**src/rtl/sim_lcd_sequencer.sv**
```systemverilog
// sim_lcd_sequencer: enables a SIM read, waits for Hecho or timeout, then shows
// the two stored phonebook contacts on a two-line LCD, one at a time. A
// debounced pushbutton or an idle dwell timer switches between contacts.
//
// LCD handshake: LCD_Req is a level request. While it is high, DatoW and
// LCD_Linea hold the line to write and stay stable until the edge that samples
// LCD_Ack=1. That edge consumes the current line. If another line follows
// (L0 -> L1), LCD_Req stays high and DatoW/LCD_Linea change at that same edge.
// LCD_Ack is ignored whenever LCD_Req is low.
module sim_lcd_sequencer #(
    parameter int TIMEOUT_CYCLES  = 50_000_000,
    parameter int DWELL_CYCLES    = 150_000_000,
    parameter int DEBOUNCE_CYCLES = 500_000
) (
    input  logic       CLK,
    input  logic       Reset,
    input  logic       Start,
    input  logic       Boton,
    output logic       Habilitar,
    input  logic       Hecho,
    output logic [1:0] DatoW,
    output logic       LCD_Req,
    output logic       LCD_Linea,
    input  logic       LCD_Ack,
    output logic       Error,
    output logic [2:0] Estado
);

    localparam logic [2:0] S_IDLE  = 3'd0;
    localparam logic [2:0] S_LEER  = 3'd1;
    localparam logic [2:0] S_L0    = 3'd2;
    localparam logic [2:0] S_L1    = 3'd3;
    localparam logic [2:0] S_PAUSA = 3'd4;
    localparam logic [2:0] S_ERROR = 3'd5;

    localparam int TO_W = (TIMEOUT_CYCLES  > 1) ? $clog2(TIMEOUT_CYCLES)  : 1;
    localparam int DW_W = (DWELL_CYCLES    > 1) ? $clog2(DWELL_CYCLES)    : 1;
    localparam int DB_W = (DEBOUNCE_CYCLES > 1) ? $clog2(DEBOUNCE_CYCLES) : 1;

    localparam logic [TO_W-1:0] TO_LAST = TO_W'((TIMEOUT_CYCLES  > 0) ? TIMEOUT_CYCLES  - 1 : 0);
    localparam logic [DW_W-1:0] DW_LAST = DW_W'((DWELL_CYCLES    > 0) ? DWELL_CYCLES    - 1 : 0);
    localparam logic [DB_W-1:0] DB_LAST = DB_W'((DEBOUNCE_CYCLES > 0) ? DEBOUNCE_CYCLES - 1 : 0);
    localparam logic            DW_ON   = (DWELL_CYCLES != 0);

    logic [2:0]      state, state_n;
    logic            contact, contact_n;
    logic            pend, pend_n;
    logic [TO_W-1:0] to_cnt;
    logic [DW_W-1:0] dw_cnt;
    logic [DB_W-1:0] db_cnt;
    logic            btn_s1, btn_s2, db_level, db_prev;
    logic            press, to_hit, dw_hit;

    assign press  = db_level & ~db_prev;
    assign to_hit = (to_cnt == TO_LAST);
    assign dw_hit = DW_ON && (dw_cnt == DW_LAST);
    assign Estado = state;

    // Synchronize the raw button, then accept a new level only after
    // DEBOUNCE_CYCLES consecutive samples that differ from the current one.
    always_ff @(posedge CLK or negedge Reset) begin
        if (!Reset) begin
            btn_s1   <= 1'b0;
            btn_s2   <= 1'b0;
            db_cnt   <= '0;
            db_level <= 1'b0;
            db_prev  <= 1'b0;
        end else begin
            btn_s1  <= Boton;
            btn_s2  <= btn_s1;
            db_prev <= db_level;
            if (btn_s2 != db_level) begin
                if (db_cnt == DB_LAST) begin
                    db_level <= btn_s2;
                    db_cnt   <= '0;
                end else begin
                    db_cnt <= db_cnt + 1'b1;
                end
            end else begin
                db_cnt <= '0;
            end
        end
    end

    // Next-state, contact index and pending-press decisions.
    always_comb begin
        state_n   = state;
        contact_n = contact;
        pend_n    = pend;
        case (state)
            S_IDLE: begin
                contact_n = 1'b0;
                pend_n    = 1'b0;
                if (Start) state_n = S_LEER;
            end
            S_LEER: begin
                contact_n = 1'b0;
                pend_n    = 1'b0;
                if (Hecho)       state_n = S_L0;
                else if (to_hit) state_n = S_ERROR;
            end
            S_L0: begin
                if (press)   pend_n  = 1'b1;
                if (LCD_Ack) state_n = S_L1;
            end
            S_L1: begin
                if (press)   pend_n  = 1'b1;
                if (LCD_Ack) state_n = S_PAUSA;
            end
            S_PAUSA: begin
                // A re-read request wins; otherwise any advance cause (held
                // press, fresh press, dwell expiry) yields one single advance.
                if (Start) begin
                    state_n   = S_LEER;
                    contact_n = 1'b0;
                    pend_n    = 1'b0;
                end else if (pend || press || dw_hit) begin
                    state_n   = S_L0;
                    contact_n = ~contact;
                    pend_n    = 1'b0;
                end
            end
            S_ERROR: begin
                if (Start) begin
                    state_n   = S_LEER;
                    contact_n = 1'b0;
                    pend_n    = 1'b0;
                end
            end
            default: begin
                state_n   = S_IDLE;
                contact_n = 1'b0;
                pend_n    = 1'b0;
            end
        endcase
    end

    // State, contact, pending flag and the two per-state counters; each
    // counter restarts from zero whenever its state is (re)entered.
    always_ff @(posedge CLK or negedge Reset) begin
        if (!Reset) begin
            state   <= S_IDLE;
            contact <= 1'b0;
            pend    <= 1'b0;
            to_cnt  <= '0;
            dw_cnt  <= '0;
        end else begin
            state   <= state_n;
            contact <= contact_n;
            pend    <= pend_n;
            to_cnt  <= (state == S_LEER  && state_n == S_LEER)  ? to_cnt + 1'b1 : '0;
            dw_cnt  <= (state == S_PAUSA && state_n == S_PAUSA) ? dw_cnt + 1'b1 : '0;
        end
    end

    // Registered outputs decoded from the next state so they line up with Estado.
    always_ff @(posedge CLK or negedge Reset) begin
        if (!Reset) begin
            Habilitar <= 1'b0;
            LCD_Req   <= 1'b0;
            LCD_Linea <= 1'b0;
            DatoW     <= 2'b00;
            Error     <= 1'b0;
        end else begin
            Habilitar <= (state_n == S_LEER);
            LCD_Req   <= (state_n == S_L0) || (state_n == S_L1);
            LCD_Linea <= (state_n == S_L1);
            Error     <= (state_n == S_ERROR);
            case (state_n)
                S_L0:    DatoW <= {contact_n, 1'b0};
                S_L1:    DatoW <= {contact_n, 1'b1};
                default: DatoW <= 2'b00;
            endcase
        end
    end

endmodule

```
**config.mk**
```make
export PLATFORM = asap7
export DESIGN_NAME = sim_lcd_sequencer
export DESIGN_NICKNAME = d
export VERILOG_FILES = /design/src/rtl/sim_lcd_sequencer.sv
export SDC_FILE = /design/constraint.sdc
export NUM_CORES = 1
export LEC_CHECK = 0
export BUFFER_PORTS_ARGS = -buffer_cell BUFx3_ASAP7_75t_R
export CORE_MARGIN = 1.5
export CORE_UTILIZATION = 30
export CORNER = BC
export DETAILED_ROUTE_END_ITERATION = 8
export PLACE_DENSITY_LB_ADDON = 0.08
export SETUP_SLACK_MARGIN = 10.0
export SYNTH_ARGS = -nofsm -noshare
export SYNTH_HDL_FRONTEND = slang
export SYNTH_SLANG_ARGS = --single-unit
```
**constraint.sdc**
```tcl
# times in ps, capacitances in fF
create_clock -name CLK -period 440 [get_ports CLK]
set_input_delay 66 -clock CLK [delete_from_list [all_inputs] [get_ports CLK]]
set_output_delay 66 -clock CLK [all_outputs]
set_load 2 [all_outputs]
```
# Word-level counts from Yosys, hierarchy flattened
# Cells that the tools add are included.
[word_totals]
output_inout_bits = 9
wordCells = 70
ff_bits = 88
mem_count = 0
ramBits = 0
latchBits = 0
in_bits = 6
rom_bits = 0
[op_classes]
bitwise_logic = 3
order_cmp = 0
shift = 0
reduce_logical = 10
multipliers = 0
n_mux = 22
n_addsub = 3
n_div = 0
n_eq_ne = 17
[ops]
columns = ["op", "count"]
rows = [
  ["two-way mux 19 bit", 2],
  ["adder 28 x 1 -> 28 bit, second input constant", 1],
  ["== test 28 bit, second input constant", 1],
  ["two-way mux 28 bit", 1],
  ["adder 26 x 1 -> 26 bit, second input constant", 1],
  ["== test 26 bit, second input constant", 1],
  ["two-way mux 26 bit", 1],
  ["two-way mux 3 bit", 7],
  ["adder 19 x 1 -> 19 bit, second input constant", 1],
  ["== test 19 bit, second input constant", 1],
  ["case mux 3 bit (5 select lines)", 1],
  ["== test 3 x 2 -> 1 bit, second input constant", 4],
  ["== test 3 bit, second input constant", 4],
  ["two-way mux 1 bit", 7],
  ["== test 3 x 1 -> 1 bit, second input constant", 2],
  ["case mux 1 bit (3 select lines)", 2],
  ["case mux 2 bit (2 select lines)", 1],
  ["OR reduction 2 bit", 2],
  ["zero test 3 bit", 1],
  ["logical OR 1 bit", 3],
  ["!= test 3 bit, second input constant", 1],
  ["AND reduction 3 bit", 1],
  ["logical AND 1 bit", 2],
  ["!= test 2 x 1 -> 1 bit, second input constant", 1],
  ["other kinds (5)", 6],
]

# Logic depth before layout (Yosys ltp)
# Gate-level depths: netlist (run 1).
[depth]
ltp_word = 10
mapped_depth = 8
mapped_depth_nobuf = 6

# Worst setup path after synthesis (run 1)
# No wires, ideal clock.
[synth_timing]
kind = "reg-to-reg"
startpoint = "register db_cnt[0]"
endpoint = "register db_cnt[18]"
arrival_ps = 250.0
required_time_ps = 425.4
n_path_buf = 0
setup_slack_ps = 175.5
setup_ps = 14.6
synth_period_minus_slack_ps = 264.5
stages_incl_launch_ff = 7
path_cell_list = "DFFASRHQNx1 -> OR5x1 -> OR5x1 -> OR5x1 -> OR3x1 -> XOR2x2 -> AND2x4"
[synth_between]
elab_chain_len = 3
elab_cells_between_ends = 4
classes_between = "1 x add/sub; 1 x eq/ne; 2 x mux"
[synth_rtl]
columns = ["element", "line", "text"]
rows = [
  ["start, declared", "50", "logic [DB_W-1:0] db_cnt;"],
  ["start signal, assigned", "77", "db_cnt <= db_cnt + 1'b1;"],
  ["adder 19 x 1 -> 19 bit / == test 19 bit (equally long branches)", "77, 73", ""],
  ["two-way mux 19 bit (*)", "73", "if (db_cnt == DB_LAST) begin"],
  ["two-way mux 19 bit (*)", "72", "if (btn_s2 != db_level) begin"],
]
# Mark *: on every way between the ends. The rest lies on a longest branch, timed or not.
# A chain may end at the register's enable or synchronous reset.

# Worst setup path after layout (run 1)
[layout_timing]
startpoint = "register dw_cnt[0]"
endpoint = "register to_cnt[23]"
[layout_between]
elab_chain_len = 8
[layout_rtl]
columns = ["element", "line", "text"]
rows = [
  ["start, declared", "49", "logic [DW_W-1:0] dw_cnt;"],
  ["start signal, assigned", "152", "dw_cnt <= (state == S_PAUSA && state_n == S_PAUSA) ? dw_cnt + 1'b1 : '0;"],
  ["== test 28 bit", "56", "assign dw_hit = DW_ON && (dw_cnt == DW_LAST);"],
  ["logical OR 1 bit", "117", "end else if (pend || press || dw_hit) begin"],
  ["two-way mux 3 bit", "117", ""],
  ["two-way mux 3 bit", "113", "if (Start) begin"],
  ["case mux 3 bit (5 select lines)", "90", "case (state)"],
  ["== test 3 x 1 -> 1 bit", "151", "to_cnt <= (state == S_LEER && state_n == S_LEER) ? to_cnt + 1'b1 : '0;"],
  ["logical AND 1 bit", "151", ""],
  ["two-way mux 26 bit", "151", ""],
  ["end signal, assigned", "151", ""],
  ["end, declared", "48", "logic [TO_W-1:0] to_cnt;"],
]
# No other way between the ends.

==> flow_metrics.tcl, run 1 <==
set metrics [dict create \
    outcome "complete, no violations" \
    timing.rr.start "dw_cnt[0]" \
    cts_hold_buf 0 \
    syn_area_um2 61.3 \
    via_per_inst 6.47 \
    synthCells 396 \
    max_slew_margin 0.668 \
    finClkSkew_ps 4.33 \
    cts.sinks 86 \
    ir_drop_uv 1620 \
    syn_to_final_growth_pct 15.5 \
    numCtsBuffers 9 \
    rows 52 \
    fin_crit_ps 312 \
    hold_path_depth 1 \
    fmax_ghz 3.20 \
    reg2regPathDepth 6 \
    wl_per_cell_um 1.77 \
    grt_max_degree 87 \
    critPathCaptureType "flop" \
    hold_start "Boton" \
    cts.reportedPaths.clkPinSlew_ps 23 \
    dp_slack_ps 129 \
    r2r_slack_ps 128 \
    fin_nets 501 \
    post-route-worst-setup-slack_ps 128 \
    grt.total_usage 0.0449 \
    post_cts.repair.setup_buffers 0 \
    cts_max_level 3 \
    yosysSeqAreaShare 0.532 \
    setup_violations 0 \
    design_area_um2 70.8 \
    post-route-period-util 0.709 \
    cts_tree "done" \
    finalSetupTns_ps 0 \
    port_buffers 14 \
    cp_cell_sequence "OR5x1, OR3x1, OR4x1, AND3x2, NOR3x2, AND3x1" \
    avgSynthCellArea_um2 0.155 \
    maxCapViolations 0 \
    die_w_um 17.3 \
    path_max_fanout 31 \
    min_to "btn_s1" \
    firstDrtPassIters 4 \
    start_util 0.306 \
    slowest_stage "DFFASRHQNx1" \
    startpoint_type "flop" \
    rsz0062_at_grt "no" \
    cp.buffers_inverters 0 \
    num_vias 3907 \
    finalHoldViolCount 0 \
    crit_required_ps 476 \
    yosysWarnings 1 \
    diodes 0 \
    drive_gt1_frac 0.208 \
    path_class "flop to flop" \
    post_dp_cell_area_um2 68.4 \
    drt_wl_total_mm 1.07 \
    power_density_nw_per_um2 7040 \
    clk_path_buf_depth 2 \
    pin_count 15 \
    drc_errors 0 \
    drt_iter0_drc 130 \
    grt_pass1_wl_mm 1.75 \
    antenna_left 0 \
    die_h_um 17.3 \
    insertion_delay_ps 51 \
    place.detailed.hpwl_um 716 \
    arrival_ps 348 \
    die-area_um2 299 \
    tightest_slew_ps 106 \
    ctsResizeCount 0 \
    min_path_type "primary input to flop" \
    maxSlewViolCount 0 \
    grt_pass1_vias 3538 \
    clockRootBuffer "BUFx4" \
    timing.rr.end "to_cnt[23]" \
    synth_cell_types 26 \
    slowest_delay_ps 56 \
    routabilityCongestion 0.514 \
    overflow 0 \
    final_cell_mix "86 x DFFASRHQNx1, 86 x TIEHIx1, 60 x AND3x1" \
    coreArea_um2 200 \
    yosys_register_bits 86 \
    cellLeakagePower_uw 0.0303 \
    cpLargestDelayFamily "simple AND/OR/NAND/NOR gates" \
]
-- stage by stage --
step | power (uW) | hold WS, ps | instances | utilization
floorplan | 290 | 30.8 | 481 | -
global placement | 319 | 31.8 | 587 | 0.342
detailed placement | 319 | 31.6 | 587 | 0.342
CTS | 506 | 9.23 | 603 | 0.352
global route | 523 | 7.36 | 604 | 0.354
finish | 499 | 11.2 | 604 | 0.354
-- cell type report --
class                   instances  area [um2]
multi-input cells             271        26.7
inverters                      26        1.14
clock inverters                 6        1.02
tie cells                      86        3.76
clock buffers                  10        1.09
well taps                     104        3.03
flip-flops and latches         86        32.6
fillers                       954         129
repair buffers                 15        1.55
-- layer usage --
metal / part of all wire / global-route usage / up-vias / wire length (um)
M1: - / - / 1467 / -
M2: 0.47 / 0.111 / 2300 / 501
M3: 0.46 / 0.0798 / 119 / 490
M4: 0.056 / 0.0167 / 21 / 60
M5: 0.018 / 0.0133 / 0 / 19
M6: 0 / 0 / 0 / 0
M7: 0 / 0 / - / 0
-- synth_stat cells, drive strengths merged --
cell,number,share of area
AO21,5,0.0071
OA211,2,0.0038
OA22,1,0.0024
NOR2,6,0.0086
BUF,12,0.015
OA21,4,0.0067
NOR3,1,0.0048
TIEHI,1,0.00071
INV,26,0.019
OR3,32,0.046
AND3,61,0.087
XNOR2,2,0.0052
OR4,12,0.020
AND5,1,0.0019
DFFASRHQN,86,0.53
NAND2,43,0.061
AND4,11,0.018
OR2,22,0.031
OAI21,16,0.030
XOR2,16,0.042
AND2,24,0.035
AOI21,3,0.0057
OR5,9,0.017
-- flip-flops by register name, summed over array words and instances (netlist names) --
signal and flops:
btn_s1 1, DatoW 2, Habilitar 1, Error 1, pend 1, db_prev 1, contact 1, db_cnt 19
to_cnt 26, dw_cnt 28, db_level 1, Estado 3, btn_s2 1
-- report_power, final --
part           internal [uW]  total, uW  switching (uW)
combinational           49.5        113            64.0
sequential               183        199            16.2
clock                   70.3        186             116
-- worst max-delay path by stage --
stage / startpoint / to / cells after the start
after floorplan: db_cnt[0] / db_cnt[18] / 6
after global placement: dw_cnt[0] / to_cnt[14] / 6
after detailed placement: dw_cnt[0] / to_cnt[20] / 6
after CTS: dw_cnt[0] / to_cnt[23] / 6
after global routing: dw_cnt[0] / to_cnt[16] / 6
final: dw_cnt[0] / to_cnt[23] / 6
-- cell families (layout without fill, tap and decap cells) --
family	Yosys count	count (layout)	share of synthesized area
flops	86	86	0.532
buf+inv	38	57	0.0330
other cells	1	86	0.000713
simple gates	222	222	0.331
xor+xnor	18	18	0.0471
compound gates	31	31	0.0561
-- worst register-to-register path: stages, from the launching register on --
cell and delay (ps):
DFFASRHQNx1 56, OR5x1 48, OR3x1 37, OR4x1 29
AND3x2 45, NOR3x2 53, AND3x1 32
Power figures use the tool's default switching activity.
==> run 2: changes to the inputs <==
==> constraint.sdc (replaced) <==
# times in ps, capacitances in fF
create_clock -name CLK -period 320 [get_ports CLK]
set_input_delay 48 -clock CLK [delete_from_list [all_inputs] [get_ports CLK]]
set_output_delay 48 -clock CLK [all_outputs]
set_load 2 [all_outputs]
==> flow_metrics.tcl, run 2 (synthesis gave the netlist of run 1 again) <==
set metrics [dict create \
    rsz0062_at_grt "no" \
    route.m3.wl_um 509 \
    outcome "complete, no violations" \
    startpoint_type "flop" \
    die-area_um2 299 \
    pin_count 15 \
    cts_tree "done" \
    rows 52 \
    reg_top3 "dw_cnt x28, to_cnt x26, db_cnt x19" \
    cts.sinks 86 \
    regMostFlops "dw_cnt" \
    num-fill-cells 1011 \
    fin_nets 503 \
    wl_m2_um 508 \
    post-route-period-util 0.883 \
    hold_start "Boton" \
    final_cell_mix "86 x DFFASRHQNx1, 86 x TIEHIx1, 60 x AND3x1" \
    drt_iter0_drc 80 \
    critPathCaptureType "flop" \
    num_vias 3879 \
    diodes 0 \
    drt_wl_total_mm 1.08 \
    maxSlewViolCount 0 \
    timing.rr.end "dw_cnt[22]" \
    finalHoldViolCount 0 \
    largest_reg_flops 28 \
    cts.reportedPaths.clkPinSlew_ps 21 \
    path_max_fanout 9 \
    grt.total_usage 0.0460 \
    routabilityCongestion 0.528 \
    place.detailed.hpwl_um 732 \
    power_density_nw_per_um2 9920 \
    clockRootBuffer "BUFx4" \
    finalSetupTns_ps 0 \
    cellLeakagePower_uw 0.0306 \
    grt_pass1_wl_mm 1.80 \
    arrival_ps 321 \
    ir_drop_uv 2300 \
    port_buffers 14 \
    grt_max_degree 87 \
    die_w_um 17.3 \
    post-route-util 0.354 \
    fin_crit_ps 283 \
    fmax_ghz 3.54 \
    seqCellArea_um2 32.6 \
    reg2regPathDepth 6 \
    hold_path_depth 2 \
    clk_path_buf_depth 2 \
    power_uw 703 \
    min_path_type "primary input to flop" \
    multi_input_area_um2 26.7 \
    coreArea_um2 200 \
    drc_errors 0 \
    r2r_slack_ps 37 \
    firstDrtPassIters 3 \
    highest_layer "M5" \
    crit_required_ps 358 \
    cts_max_level 3 \
    finClkSkew_ps 4.03 \
    min_to "btn_s1" \
    antenna_left 0 \
    m4_length_um 42 \
    post_cts.repair.setup_buffers 0 \
    timing.rr.start "dw_cnt[0]" \
    drive_gt1_frac 0.211 \
    numCtsBuffers 9 \
    syn_to_final_growth_pct 15.7 \
    via_per_inst 6.40 \
    insertion_delay_ps 49 \
    maxCapViolations 0 \
    die_h_um 17.3 \
    grt_pass1_vias 3670 \
    path_class "flop to flop" \
    max_slew_margin 0.609 \
    wl_per_cell_um 1.79 \
    whs_ps 7.73 \
    start_util 0.306 \
    tightest_slew_ps 125 \
    setup_violations 0 \
    overflow 0 \
]
-- run 2: changes by cell type in the layout (fill, tap and decap cells not counted), sizes merged --
cell and delta:
CKINVDC -1, BUF +5, INV -2
-- run 2: timing repair --
action                                 4_1_cts  5_1_grt
hold buffers                                 1        0
setup endpoints to repair                    0        0
gates resized for setup                      0        0
endpoints found under the hold margin        1        0
-- run 2: per-stage QoR --
| step | cell area, um2 | worst slack, ps | std cells |
|---|---|---|---|
| after floorplan | 65.0 | 55.5 | 481 |
| after global placement | 68.5 | 41.5 | 588 |
| after detailed placement | 68.5 | 37.7 | 588 |
| after CTS | 70.6 | 36.2 | 605 |
| after global routing | 70.9 | 29.8 | 606 |
| final | 70.9 | 37.3 | 606 |
-- run 2: worst max-delay path: stages, from the launching register on --
cell and delay, ps:
DFFASRHQNx1 56, OR5x1 47, OR4x1 46, OR3x1 46
OR3x1 33, XOR2x2 27, AND2x2 14
-- run 2: cell type report --
class | instances | area share
Clock inverter | 3 | 0.00719
Clock buffer | 13 | 0.0216
Tie cell | 86 | 0.0530
Inverter | 26 | 0.0160
Tap cell | 104 | 0.0428
Timing Repair Buffer | 17 | 0.0240
Sequential cell | 86 | 0.460
Multi-Input combinational cell | 271 | 0.376
-- run 2: how the worst max path moves through the flow --
| stage | from | endpoint | slack, ps |
|---|---|---|---|
| 5_1_grt | dw_cnt[0] | dw_cnt[22] | 30 |
| 3_3_place_gp | dw_cnt[0] | dw_cnt[22] | 41 |
| 3_5_place_dp | dw_cnt[0] | dw_cnt[22] | 38 |
| 4_1_cts | dw_cnt[0] | dw_cnt[22] | 36 |
| 6_report | dw_cnt[0] | dw_cnt[22] | 37 |
| 2_1_floorplan | db_cnt[0] | db_cnt[18] | 55 |
-- run 2: where the power goes --
group	internal, uW	switching, uW	leakage, uW
Clock	125	147	0.00146
Sequential	252	22.3	0.00865
Combinational	68.7	88.9	0.0204
Total	445	258	0.0306
-- run 2: routing by layer --
| metal | vias to the layer above | GRT usage |
|---|---|---|
| M7 | - | 0 |
| M6 | 0 | 0 |
| M5 | 0 | 0.0163 |
| M4 | 19 | 0.0123 |
| M3 | 94 | 0.0839 |
| M2 | 2295 | 0.113 |
| M1 | 1471 | - |
==> run 3: changes to the inputs <==
--- a/config.mk
+++ b/config.mk
@@ -11,7 +11,7 @@
 export CORNER = BC
 export DETAILED_ROUTE_END_ITERATION = 8
 export PLACE_DENSITY_LB_ADDON = 0.08
-export SETUP_SLACK_MARGIN = 10.0
+export RECOVER_POWER = 100
 export SYNTH_ARGS = -nofsm -noshare
 export SYNTH_HDL_FRONTEND = slang
 export SYNTH_SLANG_ARGS = --single-unit
==> flow_metrics.tcl, run 3 (synthesis gave the netlist of run 1 again) <==
set metrics [dict create \
    drt_wl_total_mm 1.08 \
    startpoint_type "flop" \
    grt_pass1_wl_mm 1.80 \
    outcome "complete, no violations" \
    ir_drop_uv 2100 \
    grt_max_degree 87 \
    cts_max_level 3 \
    use_m4 0.0123 \
    cts.reportedPaths.clkPinSlew_ps 21 \
    die_w_um 17.3 \
    maxSlewViolCount 0 \
    path_class "flop to flop" \
    regMostFlops "dw_cnt" \
    insertion_delay_ps 49 \
    antenna_left 0 \
    power_uw 695 \
    max_slew_margin 0.488 \
    grt_util_m2 0.113 \
    coreArea_um2 200 \
    overflow 0 \
    clockRootBuffer "BUFx4" \
    finalSetupTns_ps 0 \
    clk_path_buf_depth 2 \
    cts.sinks 86 \
    stdcell_count 606 \
    finClkSkew_ps 3.99 \
    rows 52 \
    power_density_nw_per_um2 9860 \
    fin_crit_ps 292 \
    drc_errors 0 \
    crit_required_ps 356 \
    maxCapViolations 0 \
    reg_top3 "dw_cnt x28, to_cnt x26, db_cnt x19" \
    post-route-worst-setup-slack_ps 27.5 \
    path_max_fanout 30 \
    min_path_type "primary input to flop" \
    final_cell_mix "86 x DFFASRHQNx1, 86 x TIEHIx1, 61 x AND3x1" \
    diodes 0 \
    drive_gt1_frac 0.209 \
    arrival_ps 328 \
    critPathCaptureType "flop" \
    dp_slack_ps 37.7 \
    place.detailed.hpwl_um 732 \
    wl_per_cell_um 1.79 \
    num_vias 3880 \
    fin_nets 503 \
    numCtsBuffers 9 \
    via_per_inst 6.40 \
    rsz0062_at_grt "no" \
    die_h_um 17.3 \
    post-route-util 0.352 \
    post-route-period-util 0.914 \
    finalHoldViolCount 0 \
    fmax_ghz 3.42 \
    tightest_slew_ps 164 \
    grt.total_usage 0.0460 \
    start_util 0.306 \
    largest_reg_flops 28 \
    drt_iter0_drc 84 \
    cellLeakagePower_uw 0.0299 \
    cts_tree "done" \
    die-area_um2 299 \
    pin_count 15 \
    grt_pass1_vias 3670 \
    syn_to_final_growth_pct 15.0 \
    routabilityCongestion 0.528 \
    top_usage_layer "M2" \
    dpl.cell_count 588 \
    port_buffers 14 \
    setup_violations 0 \
    firstDrtPassIters 3 \
    use_m3 0.0839 \
]
-- run 3: changes by cell type in the layout (fill, tap and decap cells not counted) --
cell | before | now
BUFx16f | 1 | 0
BUFx3 | 15 | 3
AND3x1 | 60 | 61
BUFx2 | 3 | 16
AND3x2 | 1 | 0
-- run 3: path summary, 6_finish.rpt --
check	startpoint	endpoint	slack [ps]	cells after the start
min	Boton	btn_s1	8	2
min in group asynchronous	Reset	db_cnt[18]	23	1
max reg2reg	dw_cnt[0]	Habilitar	28	7
min reg2reg	btn_s1	btn_s2	31	1
max	dw_cnt[0]	Habilitar	28	7
max in group asynchronous	Reset	dw_cnt[16]	187	2
-- run 3: final cells by class --
class	count	area, um2
clock buffers	13	1.53
inverters	26	1.14
repair buffers	17	1.28
clock inverters	3	0.510
multi-input cells	271	26.6
flip-flops and latches	86	32.6
well taps	104	3.03
tie cells	86	3.76
fillers	1022	130
-- run 3: what timing repair did --
item,CTS,global route
setup buffers,0,0
resized for setup,0,0
endpoints found under the hold margin,1,0
hold buffers,1,0
-- run 3: through the flow --
stage / cell area, um2 / hold slack, ps
floorplan: 65.0 / 30.8
global placement: 68.5 / 31.5
detailed placement: 68.5 / 31.9
CTS: 70.6 / 4.80
global route: 70.5 / 4.74
finish: 70.5 / 8.49
-- run 3: worst max-delay path, cell delays in order, from the launching register on --
cell and delay [ps]:
DFFASRHQNx1 56, OR5x1 47, OR3x1 36, OR4x1 29, AND3x1 20, BUFx2 43, OR3x1 36, NOR2x1 9
-- run 3: layer usage --
metal / wire length (um) / up-vias / part of all wire
M1: - / 1471 / -
M2: 508 / 2297 / 0.47
M3: 511 / 93 / 0.47
M4: 43 / 19 / 0.040
M5: 21 / 0 / 0.019
M6: 0 / 0 / 0
M7: 0 / - / 0
-- run 3: report_power, final --
| part | internal, uW | switching [uW] | total, uW |
|---|---|---|---|
| sequential | 252 | 22.3 | 274 |
| clock | 125 | 147 | 272 |
| combinational | 61.1 | 88.1 | 149 |
